This design was run with modified .lib files in place of the original ASAP7 PDK's. Gate delays, capacitances and power were changed (see the excerpt below), so these are not the results of the original ASAP7. The PDK's .lef, .gds and wire RC files are unchanged.

`config.mk`:
```
export PLATFORM = asap7
export DESIGN_NAME = game_state_link_tx
export DESIGN_NICKNAME = d
export VERILOG_FILES = /design/src/rtl/game_state_link_tx.sv
export SDC_FILE = /design/constraint.sdc
export NUM_CORES = 1
export LEC_CHECK = 0
export BC_NLDM_LIB_FILES = /design/modified/asap7sc7p5t_AO_RVT_FF_nldm_211120.lib /design/modified/asap7sc7p5t_INVBUF_RVT_FF_nldm_220122.lib /design/modified/asap7sc7p5t_OA_RVT_FF_nldm_211120.lib /design/modified/asap7sc7p5t_SIMPLE_RVT_FF_nldm_211120.lib /design/modified/asap7sc7p5t_SEQ_RVT_FF_nldm_220123.lib
export BUFFER_PORTS_ARGS = -buffer_cell BUFx2_ASAP7_75t_R
export CORE_UTILIZATION = 35
export CORNER = BC
export CTS_BUF_LIST = BUFx16f_ASAP7_75t_R
export CTS_CLUSTER_DIAMETER = 50
export DETAILED_ROUTE_END_ITERATION = 16
export SLEW_MARGIN = 10
export SYNTH_ARGS = -nofsm -noshare
export SYNTH_HDL_FRONTEND = slang
export SYNTH_SLANG_ARGS = --single-unit
```
`constraint.sdc`:
```
# times in ps, capacitances in fF
create_clock -name i_clk -period 260 [get_ports i_clk]
set_input_delay 13 -clock i_clk [delete_from_list [all_inputs] [get_ports i_clk]]
set_output_delay 13 -clock i_clk [all_outputs]
set_load 2 [all_outputs]
```
`src/rtl/game_state_link_tx.sv`:
```
// game_state_link_tx: snapshots the authoritative game state on each tick edge and sends it
// to the slave board as a 9-byte 8N1 packet (sync, health, winner, sprites, XOR checksum).
module game_state_link_tx #(
    parameter int         CLKS_PER_BIT = 868,
    parameter logic [7:0] SYNC_BYTE    = 8'hA5
) (
    input  logic       i_clk,
    input  logic       i_reset,
    input  logic       i_enable,
    input  logic       i_send_req,
    input  logic [8:0] i_health_1,
    input  logic [8:0] i_health_2,
    input  logic [2:0] i_winner,
    input  logic [6:0] i_sprite1_x,
    input  logic [6:0] i_sprite1_y,
    input  logic [6:0] i_sprite2_x,
    input  logic [6:0] i_sprite2_y,
    output logic       o_tx,
    output logic       o_busy,
    output logic       o_frame_done,
    output logic [7:0] o_drop_count
);
    localparam int            TW        = (CLKS_PER_BIT > 1) ? $clog2(CLKS_PER_BIT) : 1;
    localparam logic [TW-1:0] T_LAST    = TW'(CLKS_PER_BIT - 1);
    localparam logic [3:0]    LAST_BYTE = 4'd8;
    localparam logic [1:0]    S_IDLE    = 2'd0;
    localparam logic [1:0]    S_START   = 2'd1;
    localparam logic [1:0]    S_DATA    = 2'd2;
    localparam logic [1:0]    S_STOP    = 2'd3;

    logic             r_req_meta;
    logic             r_req_sync;
    logic             r_req_prev;
    logic [1:0]       r_state;
    logic [TW-1:0]    r_timer;
    logic [2:0]       r_bit_idx;
    logic [3:0]       r_byte_idx;
    logic [8:0][7:0]  r_pkt;
    logic             r_tx;
    logic             r_frame_done;
    logic [7:0]       r_drop_count;

    logic             w_req;
    logic             w_accept;
    logic             w_drop;
    logic             w_wrap;
    logic             w_frame_end;
    logic [1:0]       w_state_nxt;
    logic [TW-1:0]    w_timer_nxt;
    logic [2:0]       w_bit_nxt;
    logic [3:0]       w_byte_nxt;
    logic             w_tx_nxt;
    logic [7:0]       w_b3;
    logic [7:0]       w_csum;
    logic [8:0][7:0]  w_pkt;
    logic [7:0]       w_cur_byte;

    // Request qualification happens after the synchroniser, so enable gates the clean edge.
    assign w_req       = r_req_sync & ~r_req_prev & i_enable;
    assign w_accept    = w_req & (r_state == S_IDLE);
    assign w_drop      = w_req & (r_state != S_IDLE);
    assign w_wrap      = (r_timer == T_LAST);
    assign w_frame_end = (r_state == S_STOP) & w_wrap & (r_byte_idx == LAST_BYTE);
    assign w_timer_nxt = ((r_state == S_IDLE) || w_wrap) ? '0 : r_timer + 1'b1;

    assign w_b3   = {1'b0, i_winner, 2'b00, i_health_2[8], i_health_1[8]};
    assign w_csum = i_health_1[7:0] ^ i_health_2[7:0] ^ w_b3 ^ {1'b0, i_sprite1_x}
                  ^ {1'b0, i_sprite1_y} ^ {1'b0, i_sprite2_x} ^ {1'b0, i_sprite2_y};
    assign w_pkt  = {w_csum, {1'b0, i_sprite2_y}, {1'b0, i_sprite2_x}, {1'b0, i_sprite1_y},
                     {1'b0, i_sprite1_x}, w_b3, i_health_2[7:0], i_health_1[7:0], SYNC_BYTE};

    always_comb begin
        w_state_nxt = r_state;
        w_bit_nxt   = r_bit_idx;
        w_byte_nxt  = r_byte_idx;
        case (r_state)
            S_IDLE: if (w_req) begin
                w_state_nxt = S_START;
                w_bit_nxt   = '0;
                w_byte_nxt  = '0;
            end
            S_START: if (w_wrap) begin
                w_state_nxt = S_DATA;
                w_bit_nxt   = '0;
            end
            S_DATA: if (w_wrap) begin
                w_state_nxt = (r_bit_idx == 3'd7) ? S_STOP : S_DATA;
                w_bit_nxt   = r_bit_idx + 3'd1;
            end
            default: if (w_wrap) begin
                w_state_nxt = (r_byte_idx == LAST_BYTE) ? S_IDLE : S_START;
                w_byte_nxt  = (r_byte_idx == LAST_BYTE) ? r_byte_idx : r_byte_idx + 4'd1;
            end
        endcase
    end

    // The line level is registered from next-state so the pin never glitches between bits.
    assign w_cur_byte = r_pkt[r_byte_idx];
    assign w_tx_nxt   = (w_state_nxt == S_START) ? 1'b0 :
                        (w_state_nxt == S_DATA)  ? w_cur_byte[w_bit_nxt] : 1'b1;

    always_ff @(posedge i_clk) begin
        if (!i_reset) begin
            r_req_meta   <= 1'b0;
            r_req_sync   <= 1'b0;
            r_req_prev   <= 1'b0;
            r_state      <= S_IDLE;
            r_timer      <= '0;
            r_bit_idx    <= '0;
            r_byte_idx   <= '0;
            r_tx         <= 1'b1;
            r_frame_done <= 1'b0;
            r_drop_count <= '0;
        end else begin
            r_req_meta   <= i_send_req;
            r_req_sync   <= r_req_meta;
            r_req_prev   <= r_req_sync;
            r_state      <= w_state_nxt;
            r_timer      <= w_timer_nxt;
            r_bit_idx    <= w_bit_nxt;
            r_byte_idx   <= w_byte_nxt;
            r_tx         <= w_tx_nxt;
            r_frame_done <= w_frame_end;
            if (w_drop && (r_drop_count != 8'hFF))
                r_drop_count <= r_drop_count + 8'd1;
        end
    end

    always_ff @(posedge i_clk) begin
        if (w_accept)
            r_pkt <= w_pkt;
    end

    assign o_tx         = r_tx;
    assign o_busy       = (r_state != S_IDLE);
    assign o_frame_done = r_frame_done;
    assign o_drop_count = r_drop_count;
endmodule

```
`asap7_excerpts/config.mk`:
```
# From asap7/config.mk (excerpt)
# A value set with ?= is a default, which the design's own settings replace.
export DONT_USE_CELLS          = *x1p*_ASAP7* *xp*_ASAP7*
export DONT_USE_CELLS          += SDF* ICG*
export IO_PLACER_H             ?= M4
export IO_PLACER_V             ?= M5
export PLACE_DENSITY ?= 0.60
export MIN_ROUTING_LAYER       ?= M2
export MIN_CLK_ROUTING_LAYER   ?= M4
export MAX_ROUTING_LAYER       ?= M7
```
`asap7_excerpts/tech.lef`:
```
# From asap7/lef/asap7_tech_1x_201209.lef (excerpt)
LAYER M1
  TYPE ROUTING ;
  DIRECTION VERTICAL ;
  PITCH 0.036 ;
  WIDTH 0.018 ;
END M1
LAYER M2
  TYPE ROUTING ;
  DIRECTION HORIZONTAL ;
  WIDTH 0.018 ;
  PITCH 0.045 0.036 ;
END M2
LAYER M3
  TYPE ROUTING ;
  DIRECTION VERTICAL ;
  PITCH 0.036 ;
  WIDTH 0.018 ;
END M3
LAYER M4
  TYPE ROUTING ;
  DIRECTION HORIZONTAL ;
  PITCH 0.048 ;
  WIDTH 0.024 ;
END M4
LAYER M5
  TYPE ROUTING ;
  DIRECTION VERTICAL ;
  PITCH 0.048 ;
  WIDTH 0.024 ;
END M5
LAYER M6
  TYPE ROUTING ;
  DIRECTION HORIZONTAL ;
  PITCH 0.064 ;
  WIDTH 0.032 ;
END M6
LAYER M7
  TYPE ROUTING ;
  DIRECTION VERTICAL ;
  PITCH 0.064 ;
  WIDTH 0.032 ;
  TYPE ROUTING ;
  DIRECTION VERTICAL ;
END M7
# From asap7/lef/asap7sc7p5t_28_R_1x_220121a.lef (excerpt)
SITE asap7sc7p5t
  CLASS CORE ;
  SIZE 0.054 BY 0.270 ;
END asap7sc7p5t
```
`asap7_excerpts/setRC.tcl`:
```
# From asap7/setRC.tcl (excerpt)
# kohm/um and fF/um, for estimates until the routed wires are extracted.
set_layer_rc -layer M2 -resistance 4.62311E-02 -capacitance 1.84542E-01
set_layer_rc -layer M3 -resistance 3.63251E-02 -capacitance 1.53955E-01
set_layer_rc -layer M4 -resistance 2.03083E-02 -capacitance 1.89434E-01
set_layer_rc -layer M5 -resistance 1.93005E-02 -capacitance 1.71593E-01
set_layer_rc -layer M6 -resistance 1.18619E-02 -capacitance 1.76146E-01
set_layer_rc -layer M7 -resistance 1.25311E-02 -capacitance 1.47030E-01
set_wire_rc -signal -resistance 3.23151E-02 -capacitance 1.73323E-01
set_wire_rc -clock -resistance 5.13971E-02 -capacitance 1.44549E-01
```
`asap7_excerpts/modified/cells.lib`:
```
/* modified .lib: these are not the original PDK's values */
/* Excerpt of the modified library that the flow read. It holds, for a selection of cell families,
   the type with the most instances after synthesis (run 1). Some cells of the worst setup path
   after synthesis (run 1) are included. Delay tables are given for some arcs of that path, cut to
   the rows and columns near its slews and loads. Further tables are examples, with their first few
   index points only. Units and nominal conditions, the same in each file, are given once.
   Everything else is left out. */
/* /design/modified/asap7sc7p5t_AO_RVT_FF_nldm_211120.lib (modified) */
library (asap7sc7p5t_AO_RVT_FF_nldm_211120) {
  delay_model : table_lookup;
  capacitive_load_unit (1,ff);
  leakage_power_unit : "1pW";
  time_unit : "1ps";
  voltage_unit : "1V";
  nom_voltage : 0.77;
  lu_table_template (delay_template_7x7_x1) {
    variable_1 : input_net_transition;
    variable_2 : total_output_net_capacitance;
  }
  power_lut_template (power_template_7x7_x1) {
    variable_1 : input_transition_time;
    variable_2 : total_output_net_capacitance;
  }
  cell (AO21x1_ASAP7_75t_R) {
    area : 0.08748;
    leakage_power () {
      value : 44.2882;
    }
    pin (Y) {
      direction : output;
      function : "(A1 * A2) + (B)";
      max_capacitance : 46.08;
      timing () {
        related_pin : "A1";
        timing_sense : positive_unate;
        timing_type : combinational;
        cell_rise (delay_template_7x7_x1) {
          index_1 ("5, 10, 20");
          index_2 ("0.72, 1.44");
          values ( \
            "11.3211, 13.4096", \
            "12.1272, 14.2191", \
            "13.4618, 15.592" \
          );
        }
      }
      internal_power () {
        related_pin : "B";
        when : "(!A1 * !A2)";
        rise_power (power_template_7x7_x1) {
          index_1 ("5, 10, 20");
          index_2 ("0.72, 1.44, 2.88");
          values ( \
            "0.146984, 0.153899, 0.159896", \
            "0.139927, 0.145617, 0.151824", \
            "0.135794, 0.140952, 0.147507" \
          );
        }
      }
    }
    pin (A1) {
      direction : input;
      capacitance : 0.589008;
    }
    pin (A2) {
      direction : input;
      capacitance : 0.602464;
    }
    pin (B) {
      direction : input;
      capacitance : 0.60274;
    }
  }
}
/* /design/modified/asap7sc7p5t_INVBUF_RVT_FF_nldm_220122.lib (modified) */
library (asap7sc7p5t_INVBUF_RVT_FF_nldm_211120) {
  lu_table_template (delay_template_7x7_x1) {
    variable_1 : input_net_transition;
    variable_2 : total_output_net_capacitance;
  }
  cell (BUFx2_ASAP7_75t_R) {
    area : 0.0729;
    leakage_power () {
      value : 51.3174;
    }
    pin (Y) {
      direction : output;
      function : "A";
      max_capacitance : 92.16;
      timing () {
        related_pin : "A";
        timing_sense : positive_unate;
        timing_type : combinational;
        cell_rise (delay_template_7x7_x1) {
          index_1 ("5, 10");
          index_2 ("1.44, 2.88");
          values ( \
            "16.8112, 19.841", \
            "18.8313, 21.8533" \
          );
        }
      }
    }
    pin (A) {
      direction : input;
      capacitance : 0.69245;
    }
  }
  cell (INVx1_ASAP7_75t_R) {
    area : 0.04374;
    leakage_power () {
      value : 17.9389;
    }
    pin (Y) {
      direction : output;
      function : "!A";
      max_capacitance : 46.08;
      timing () {
        related_pin : "A";
        timing_sense : negative_unate;
        timing_type : combinational;
        cell_rise (delay_template_7x7_x1) {
          index_1 ("5, 10, 20");
          index_2 ("0.72, 1.44, 2.88");
          values ( \
            "5.81731, 8.02926, 12.3606", \
            "7.47277, 9.91282, 14.2247", \
            "9.81556, 13.0567, 18.164" \
          );
        }
      }
    }
    pin (A) {
      direction : input;
      capacitance : 0.840971;
    }
  }
}
/* /design/modified/asap7sc7p5t_OA_RVT_FF_nldm_211120.lib (modified) */
library (asap7sc7p5t_OA_RVT_FF_nldm_211120) {
  lu_table_template (delay_template_7x7_x1) {
    variable_1 : input_net_transition;
    variable_2 : total_output_net_capacitance;
  }
  cell (OA211x2_ASAP7_75t_R) {
    area : 0.11664;
    leakage_power () {
      value : 60.4285;
    }
    pin (Y) {
      direction : output;
      function : "(A1 * B * C) + (A2 * B * C)";
      max_capacitance : 92.16;
      timing () {
        related_pin : "A1";
        timing_sense : positive_unate;
        timing_type : combinational;
        cell_rise (delay_template_7x7_x1) {
          index_1 ("5, 10");
          index_2 ("1.44, 2.88");
          values ( \
            "18.1975, 20.9089", \
            "19.532, 22.1534" \
          );
        }
      }
    }
    pin (A1) {
      direction : input;
      capacitance : 0.562813;
    }
    pin (A2) {
      direction : input;
      capacitance : 0.593236;
    }
    pin (B) {
      direction : input;
      capacitance : 0.454498;
    }
    pin (C) {
      direction : input;
      capacitance : 0.465151;
    }
  }
}
/* /design/modified/asap7sc7p5t_SIMPLE_RVT_FF_nldm_211120.lib (modified) */
library (asap7sc7p5t_SIMPLE_RVT_FF_nldm_250407) {
  lu_table_template (delay_template_7x7) {
    variable_1 : input_net_transition;
    variable_2 : total_output_net_capacitance;
  }
  power_lut_template (power_template_7x7) {
    variable_1 : input_transition_time;
    variable_2 : total_output_net_capacitance;
  }
  cell (AND2x2_ASAP7_75t_R) {
    area : 0.08748;
    pin (Y) {
      direction : output;
      function : "(A * B)";
      max_capacitance : 92.16;
      timing () {
        related_pin : "B";
        timing_sense : positive_unate;
        timing_type : combinational;
        cell_rise (delay_template_7x7) {
          index_1 ("5, 10");
          index_2 ("1.44, 2.88, 5.76");
          values ( \
            "12.0787, 14.1631, 17.7471", \
            "13.2861, 15.3616, 18.9567" \
          );
        }
      }
    }
    pin (A) {
      direction : input;
      capacitance : 0.51463;
    }
    pin (B) {
      direction : input;
      capacitance : 0.52508;
    }
  }
  cell (AND3x1_ASAP7_75t_R) {
    area : 0.08748;
    cell_leakage_power : 34.8204;
    leakage_power () {
      value : 34.8204;
    }
    pin (Y) {
      direction : output;
      function : "(A * B * C)";
      max_capacitance : 46.08;
    }
    pin (A) {
      direction : input;
      capacitance : 0.594523;
    }
    pin (B) {
      direction : input;
      capacitance : 0.557327;
    }
    pin (C) {
      direction : input;
      capacitance : 0.587329;
    }
  }
  cell (NAND2x1_ASAP7_75t_R) {
    area : 0.08748;
    cell_leakage_power : 37.9719;
    leakage_power () {
      value : 37.9719;
    }
    pin (Y) {
      direction : output;
      function : "(!A) + (!B)";
      max_capacitance : 46.08;
      timing () {
        related_pin : "A";
        timing_sense : negative_unate;
        timing_type : combinational;
        cell_rise (delay_template_7x7) {
          index_1 ("5, 10");
          index_2 ("0.72, 1.44, 2.88");
          values ( \
            "9.84877, 12.3916, 17.3346", \
            "11.9304, 14.4884, 19.465" \
          );
        }
      }
    }
    pin (A) {
      direction : input;
      capacitance : 1.29478;
    }
    pin (B) {
      direction : input;
      capacitance : 1.29666;
    }
  }
  cell (NOR2x1_ASAP7_75t_R) {
    area : 0.08748;
    cell_leakage_power : 42.2031;
    leakage_power () {
      value : 42.2031;
    }
    pin (Y) {
      direction : output;
      function : "(!A * !B)";
      max_capacitance : 46.08;
      timing () {
        related_pin : "A";
        timing_sense : negative_unate;
        timing_type : combinational;
        cell_rise (delay_template_7x7) {
          index_1 ("5, 10, 20");
          index_2 ("0.72, 1.44");
          values ( \
            "6.93307, 8.86336", \
            "8.1784, 10.1703", \
            "9.78279, 12.1577" \
          );
        }
      }
    }
    pin (A) {
      direction : input;
      capacitance : 1.22017;
    }
    pin (B) {
      direction : input;
      capacitance : 1.23669;
    }
  }
  cell (OR3x1_ASAP7_75t_R) {
    area : 0.08748;
    cell_leakage_power : 46.5963;
    leakage_power () {
      value : 46.5963;
    }
    pin (Y) {
      direction : output;
      function : "(A) + (B) + (C)";
      max_capacitance : 46.08;
      timing () {
        related_pin : "A";
        timing_sense : positive_unate;
        timing_type : combinational;
        cell_fall (delay_template_7x7) {
          index_1 ("40, 80, 160");
          index_2 ("2.88, 5.76");
          values ( \
            "42.9338, 52.5891", \
            "51.519, 61.2127", \
            "64.8828, 74.6835" \
          );
        }
      }
      timing () {
        related_pin : "C";
        timing_sense : positive_unate;
        timing_type : combinational;
        cell_fall (delay_template_7x7) {
          index_1 ("20, 40");
          index_2 ("1.44, 2.88, 5.76");
          values ( \
            "31.8586, 37.3116, 46.7745", \
            "35.2319, 40.8424, 50.439" \
          );
        }
      }
    }
    pin (A) {
      direction : input;
      capacitance : 0.810582;
    }
    pin (B) {
      direction : input;
      capacitance : 0.760352;
    }
    pin (C) {
      direction : input;
      capacitance : 0.801372;
    }
  }
  cell (XNOR2x2_ASAP7_75t_R) {
    area : 0.16038;
    cell_leakage_power : 92.619;
    leakage_power () {
      value : 92.619;
    }
    pin (Y) {
      direction : output;
      function : "(A * B) + (!A * !B)";
      max_capacitance : 92.16;
      timing () {
        related_pin : "B";
        timing_sense : non_unate;
        timing_type : combinational;
        cell_rise (delay_template_7x7) {
          index_1 ("10, 20, 40");
          index_2 ("1.44, 2.88, 5.76");
          values ( \
            "27.62, 30.4979, 35.6629", \
            "30.9655, 33.8417, 39.0106", \
            "35.5397, 38.4188, 43.5903" \
          );
        }
      }
      internal_power () {
        related_pin : "B";
        rise_power (power_template_7x7) {
          index_1 ("5, 10");
          index_2 ("1.44, 2.88");
          values ( \
            "1.38376, 1.4056", \
            "1.37054, 1.39107" \
          );
        }
      }
    }
    pin (A) {
      direction : input;
      capacitance : 1.42856;
    }
    pin (B) {
      direction : input;
      capacitance : 1.33893;
    }
  }
}
/* /design/modified/asap7sc7p5t_SEQ_RVT_FF_nldm_220123.lib (modified) */
library (asap7sc7p5t_SEQ_RVT_FF_nldm_220123) {
  lu_table_template (delay_template_7x7) {
    variable_1 : input_net_transition;
    variable_2 : total_output_net_capacitance;
  }
  power_lut_template (passive_power_template_7x1) {
    variable_1 : input_transition_time;
  }
  cell (DFFHQNx1_ASAP7_75t_R) {
    area : 0.2916;
    leakage_power () {
      value : 69.3211;
    }
    pin (QN) {
      direction : output;
      function : "IQN";
      max_capacitance : 46.08;
      timing () {
        related_pin : "CLK";
        timing_sense : non_unate;
        timing_type : rising_edge;
        cell_fall (delay_template_7x7) {
          index_1 ("5, 10, 20");
          index_2 ("2.88, 5.76, 11.52");
          values ( \
            "49.8786, 60.5106, 78.2437", \
            "51.714, 62.3448, 80.0603", \
            "54.9659, 65.6002, 83.352" \
          );
        }
      }
    }
    pin (CLK) {
      direction : input;
      capacitance : 0.704713;
      internal_power () {
        when : "(!D * !QN)";
        fall_power (passive_power_template_7x1) {
          index_1 ("5, 10");
          values ( \
            "0.510957, 0.506832" \
          );
        }
      }
    }
    pin (D) {
      direction : input;
      capacitance : 0.838823;
    }
    ff (IQN,IQNN) {
      clocked_on : "CLK";
      next_state : "!D";
    }
  }
}
```
(results with the modified .lib)
**Cells and area after synthesis (run 1), for the excerpt's cell types**

Cells by type:

| cell type | number | total area (µm²) |
|---|---|---|
| DFFHQNx1 | 89 | 25.952 |
| AO21x1 | 74 | 6.474 |
| INVx1 | 50 | 2.187 |
| NOR2x1 | 41 | 3.587 |
| XNOR2x2 | 34 | 5.453 |
| AND3x1 | 33 | 2.887 |
| AND2x2 | 28 | 2.449 |
| NAND2x1 | 28 | 2.449 |
| BUFx2 | 25 | 1.822 |
| OA211x2 | 17 | 1.983 |
| OR3x1 | 17 | 1.487 |
| other types (25) | 91 | 11.664 |
| all cells | 527 | 68.395 |

**Worst setup path after synthesis (run 1), arc by arc**

Ideal clock, no wire load.

- Path kind: reg2reg
- Clock arrival at the launching flip-flop: 0.0 ps

Arcs:

| cell type | pins | edges | input transition (ps) | load capacitance (fF) | arc delay (ps) |
|---|---|---|---|---|---|
| DFFHQNx1 | CLK->QN | rise->fall | 0.0 | 5.12 | 56.3 |
| OR3x1 | A->Y | fall->fall | 42.3 | 3.35 | 45.0 |
| OR3x1 | C->Y | fall->fall | 28.0 | 2.65 | 37.8 |
| OR3x1 | C->Y | fall->fall | 23.5 | 3.35 | 39.5 |
| OR3x1 | C->Y | fall->fall | 27.7 | 1.76 | 34.4 |
| XNOR2x2 | B->Y | fall->rise | 18.1 | 0.52 | 28.5 |
| AND2x2 | B->Y | rise->rise | 8.1 | 0.84 | 12.0 |

- Data arrival time: 253.5 ps
- Required time: 242.0 ps
- Path slack: -11.5 ps

(results with the modified .lib)
==> results of run 1 <==
==> layout by cell type (no fill, tap or decap), drive strengths merged <==
| cell | instances |
|---|---|
| AND2 | 29 |
| AND3 | 33 |
| AND4 | 3 |
| AND5 | 3 |
| AO21 | 74 |
| AO221 | 2 |
| AO222 | 2 |
| AO32 | 1 |
| AOI21 | 5 |
| AOI22 | 1 |
| AOI221 | 3 |
| BUF | 210 |
| DFFHQN | 89 |
| INV | 58 |
| NAND2 | 30 |
| NAND3 | 1 |
| NOR2 | 41 |
| OA21 | 15 |
| OA211 | 17 |
| OA22 | 1 |
| OAI21 | 9 |
| OAI22 | 4 |
| OR2 | 8 |
| OR3 | 20 |
| OR4 | 3 |
| OR5 | 1 |
| XNOR2 | 34 |
| XOR2 | 15 |
==> worst paths after layout <==
check	startpoint	end	slack, ps	depth (start not counted)
max	r_timer[0]$_SDFF_PP0_	o_tx$_SDFF_PN1_	2	8
min	i_health_2[6]	r_pkt[22]$_DFFE_PP_	9	4
max reg2reg	r_timer[0]$_SDFF_PP0_	o_tx$_SDFF_PN1_	2	8
min reg2reg	r_req_meta$_SDFF_PN0_	r_req_sync$_SDFF_PN0_	41	1
==> layout make-up <==
class,instances,area (um2),area share [%]
Clock buffer,9,2.89,3.28
Clock inverter,6,0.379,0.431
Inverter,52,2.39,2.72
Multi-Input combinational cell,355,37.5,42.6
Sequential cell,89,26.0,29.5
Tap cell,102,2.97,3.38
Timing Repair Buffer,201,15.9,18.1
==> report_power, final <==
group / switching, mW / leakage, nW / internal (mW)
registers: 0.0544 / 6.50 / 0.457
clock network: 0.265 / 1.86 / 0.216
logic: 0.134 / 25.8 / 0.203
total: 0.453 / 34.1 / 0.876
==> per-layer routing <==
layer  vias up  share of wire [%]  GRT usage (%)
M1        2115                  -              -
M6           0                  0              0
M2        2695                 42           14.7
M4          36                6.1           2.51
M7           -                  0              0
M3         167                 49           13.0
M5           0                2.9           1.60
==> synthesized netlist by cell type, types with 3 or more instances <==
cell / number / area (um2)
XOR2x2: 15 / 2.41
AO21x1: 74 / 6.47
BUFx2: 25 / 1.82
INVx1: 50 / 2.19
AND2x2: 28 / 2.45
OAI21x1: 9 / 1.05
OR3x1: 17 / 1.49
DFFHQNx1: 89 / 26.0
AND3x1: 33 / 2.89
AOI21x1: 5 / 0.583
BUFx6f: 4 / 0.583
OR3x2: 3 / 0.306
OA211x2: 17 / 1.98
OA21x2: 15 / 1.53
OAI22x1: 4 / 0.583
AOI221x1: 3 / 0.612
OR4x1: 3 / 0.306
XNOR2x2: 34 / 5.45
NOR2x1: 41 / 3.59
NAND2x1: 28 / 2.45
AND4x1: 3 / 0.306
OR2x2: 8 / 0.700
==> critical path, stage by stage (launching register included) <==
cell,delay (ps)
DFFHQNx2,57
NOR2x1,11
AND5x2,28
NAND2x2,16
OA211x2,23
OR3x2,36
OA211x2,27
OR4x1,30
OA211x2,25
==> timing repair <==
| action | CTS | global route |
|---|---|---|
| hold buffers | 102 | 0 |
| setup endpoints to repair | 0 | 5 |
| gates resized for setup | 0 | 4 |
| hold endpoints to repair | 65 | 0 |
| setup buffers | 0 | 1 |
==> stage by stage <==
step | util [%] | cell area [um2] | worst slack (ps) | power, mW
floorplan | - | 68.4 | -8.21 | 0.790
global placement | 40.2 | 77.2 | -2.52 | 0.831
detailed placement | 40.2 | 77.2 | -6.87 | 0.833
CTS | 45.8 | 87.9 | 0.0968 | 1.34
global route | 45.9 | 88.0 | -1.86 | 1.37
finish | 45.9 | 88.0 | 2.45 | 1.33
==> sequential cells by signal (all words and copies together) (netlist names) <==
signal and cells:
r_pkt 57, r_req_prev 1, r_byte_idx 4, r_bit_idx 3, r_state 2, r_req_sync 1
o_drop_count 8, o_frame_done 1, r_timer 10, o_tx 1, r_req_meta 1
==> cell families (layout without fill, tap and decap cells) <==
kind of cell / Yosys count / in the layout / share of synthesized area (%)
xor+xnor: 49 / 49 / 11.5
buf+inv: 83 / 268 / 7.27
compound gates: 134 / 134 / 20.3
simple gates: 172 / 172 / 23.0
flops: 89 / 89 / 37.9
==> metrics.txt, run 1 <==
Initial Util 35.7%; Peak VDD IR 5240 uV; #FFs+latches synth 89; Post-Syn Area 68.4 um2; Setup Crit Path Kind flip-flop to flip-flop; unrepaired setup endpoints after global routing true; Tcrit/Tclk final 99.1%; H-tree lvl count 3; Antenna Cells 0; startpoint class of the critical path flip-flop; clk sinks 89; maximum buffer depth of the clock tree 2; Syn-to-layout area delta 28.7%; Tot GR Track Use 6.53%; vias 5013; Async SR Flop Fraction 0%; first-pass GRT wire length 2230 um; Post-Syn Area per Cell 0.130 um2; per-cell routed wire length 1.66 um; Hold Violations, Final 0; Worst slew margin 53.0%; Slew @ Worst Pin 151 ps; I/O pin total 64; core area 192 um2; Clock Latency Late Sink 54 ps; Ys Warns 1; DIE WIDTH 16.0 um; num rows 51; Residual DRC 0; CTS tree built; largest net degree at the start of global routing 71; MaxCap Viol Count 0; clk slew on worst S/H paths 15 ps; DR WL M3 658 um; crit path max fanout 6; Final Skew 3.68 ps; remaining global-route overflow 0; vias per cell 6.16; Cell Count, Final, Fillers Out 814; Die Y 16.0 um; setup TNS 0 ps; M2 Routed Length 571 um; Final Setup Violations 0; crit path time final 258 ps; Crit. End Element flip-flop; ys flop type DFFHQNx1; pwr dens 15100 nW/um2; Leak 34.1 nW; Routed Wire Length 1350 um; Critical Path RT 310 ps; M4 routed WL 82 um; Iter 0 DRT Violations 85; ratio of cells with drive above 1 in the final layout 48.6%; post-synthesis net count 580; Min-Delay Path Class input port to flip-flop; Max Transition Viols Final 0; Arrival @ worst endpoint 308 ps; total CTS buffers 9; Seq/Total Area, Yosys 37.9%; dpl cells 696; Max Clock Freq 3880 MHz; dpl hpwl 967 um; IO Port Bufs 63; status completed; Final Wtd Congestion 0.550; Final #Nets 761; Min Hold Slack 9.19 ps; die area 255 um2; Syn Inst Count 527; vias in the first global route 5011; drt pass-1 iters 4; fillcell total 932; Distinct cells, synth 36; Antenna Violating Nets Remaining 0; root buffer cell BUFx16f
Power figures use the tool's default switching activity.
==> run 2, diff against run 1 <==
Settings changed: SETUP_SLACK_MARGIN set to 10.0.
(results with the modified .lib)
==> run 2 against run 1 <==
Compared with the run above:
- clock skew is 4.1 ps higher
- clock-buffer cell count up 1
- final cell count grew 0.37%
- combinational power hardly changed
- hold slack lost 6.8 ps
- maximum frequency decreased by 0.65%
- power rose by 3.0%
- non-clock buffer count rose by 2
- die area unchanged
- worst setup slack got worse by 1.7 ps
- final area increased by 1.3%
==> metrics.txt, run 2 (synthesis gave the netlist of run 1 again) <==
status completed; Switch Pwr 0.467 mW (+3.2%); Pint 0.901 mW (+2.9%); vias in the first global route 4971 (-0.80%); MaxCap Viol Count 0 (unchanged); largest net degree at the start of global routing 71 (unchanged); Sw Ratio 34.2% (+0.059 points); most frequent cells in the layout BUFx2, DFFHQNx1, AO21x1, INVx1, NOR2x1; ratio of cells with drive above 1 in the final layout 49.4% (+0.78 points); Leak 35.3 nW (+3.3%); max reg flops 57 (unchanged); clk slew on worst S/H paths 16 ps (about the same); dpl cells 695 (-0.14%); drt pass-1 iters 4 (unchanged); Top reg by flops r_pkt; core area 192 um2 (unchanged); startpoint class of the critical path flip-flop; Routed Wire Length 1350 um (-0.44%); CTS tree built; Final Wtd Congestion 0.552 (+0.24%); vias per cell 6.15 (-0.19%); pwr dens 15300 nW/um2 (+1.7%); sequential power share 37.5% (-1.0 points); num rows 51 (unchanged); Critical Path RT 310 ps (about the same); per-cell routed wire length 1.65 um (-0.81%); Max Transition Viols Final 0 (unchanged); Arrival @ worst endpoint 309 ps (+2 ps); Setup Crit Path Kind flip-flop to flip-flop; fin area 89.2 um2 (+1.3%); Final #Nets 763 (+0.26%); Residual DRC 0 (unchanged); clock group share of total power 37.7% (+1.5 points); Crit. End Element flip-flop; Worst slew margin 72.3% (+19 points); dpl hpwl 960 um (-0.67%); Slew @ Worst Pin 88.7 ps (-61.8 ps); H-tree lvl count 3 (unchanged); power consumption 1.37 mW (+3.0%); maximum buffer depth of the clock tree 2 (unchanged); Max Clock Freq 3860 MHz (-0.65%); fin util 46.5% (+0.59 points); Syn-to-layout area delta 30.4%; Worst Setup Slack, final 0.749 ps (-1.70 ps); crit path time final 259 ps (+1.70 ps); die area 255 um2 (unchanged); root buffer cell BUFx16f; DR WL M3 665 um (+1.1%); Min Hold Slack 2.44 ps (-6.75 ps); Hold Violations, Final 0 (unchanged); Final Skew 7.74 ps (+4.05 ps); commonest non-fill, non-tap cell in the layout BUFx2; M4 routed WL 95 um (+16%); Tot GR Track Use 6.54% (+0.015 points); Tcrit/Tclk final 99.7% (+0.65 points); crit path max fanout 9 (+3); Min-Delay Path Class input port to flip-flop; DIE WIDTH 16.0 um (unchanged); Final Setup Violations 0 (unchanged); setup TNS 0 ps (unchanged); total CTS buffers 9 (unchanged); Initial Util 35.7% (unchanged); Setup WS pre-CTS -8.52 ps (-1.65 ps); Antenna Cells 0 (unchanged); remaining global-route overflow 0 (unchanged); unrepaired setup endpoints after global routing true; I/O pin total 64 (unchanged); Comb power frac 24.8% (-0.5 points); Cell Count, Final, Fillers Out 817 (+0.37%); Die Y 16.0 um (unchanged); Peak VDD IR 5150 uV (-1.8%); M2 Routed Length 545 um (-4.6%); first-pass GRT wire length 2230 um (about the same); clk sinks 89 (unchanged); IO Port Bufs 63 (unchanged); Clock Latency Late Sink 57 ps (+3 ps); Antenna Violating Nets Remaining 0 (unchanged); Placed Area 77.1 um2 (about the same); vias 5022 (+0.18%); Iter 0 DRT Violations 66 (-22%)
==> run 2: cell count changes in the layout (fill, tap and decap cells not counted), moves of 2 or more <==
cell / change
NAND2x2: +2
BUFx16f: +2
BUFx2: -2
BUFx4f: +2
NAND2x1: -2
==> run 2: worst paths after layout <==
check                        startpoint                            to  slack, ps  depth (start not counted)
max reg2reg  r_byte_idx[1]$_SDFFE_PN0P_               o_tx$_SDFF_PN1_        0.7                          9
max          r_byte_idx[1]$_SDFFE_PN0P_               o_tx$_SDFF_PN1_        0.7                          9
min reg2reg       r_req_meta$_SDFF_PN0_         r_req_sync$_SDFF_PN0_         41                          1
min                             i_reset  o_drop_count[4]$_SDFFE_PN0P_          2                          4
==> run 2: repair_timing <==
item / CTS / global route
pin swaps: 8 / 7
setup buffers: 3 / 4
endpoints found under the hold margin: 51 / 0
gates cloned: 0 / 1
hold buffers: 100 / 0
resized for setup: 4 / 10
setup endpoints to repair: 2 / 29
==> run 2: layout make-up <==
cell class | instances | area [um2]
tap | 102 | 2.97
clock buffer | 10 | 3.21
sequential | 89 | 26.0
multi-input combinational | 355 | 37.6
fill | 937 | 103
timing repair buffer | 203 | 16.5
inverter | 52 | 2.42
clock inverter | 6 | 0.423
==> run 2: critical path, cell delays in order (launching register included) <==
cell      delay, ps
DFFHQNx2         66
BUFx6f           29
NAND2x1           9
OA211x2          25
OA21x2           16
AOI221x1         11
NAND2x1           9
OA211x2          27
OR4x1            32
OA211x2          25
==> run 2: routing by layer <==
metal  up-vias  track usage [%]  share of wire, %
M7           -                0                 0
M6           0                0                 0
M5           0             1.90               2.8
M4          32             2.15               7.1
M3         203             13.4                49
M2        2667             14.2                41
M1        2120                -                 -
==> run 2: power by group through the flow <==
stage               combinational (mW)  sequential, mW  clock (mW)
detailed placement               0.311           0.526           0
CTS                              0.338           0.515       0.522
floorplan                        0.272           0.518           0
global placement                 0.309           0.526           0
finish                           0.339           0.513       0.516
global route                     0.355           0.518       0.538
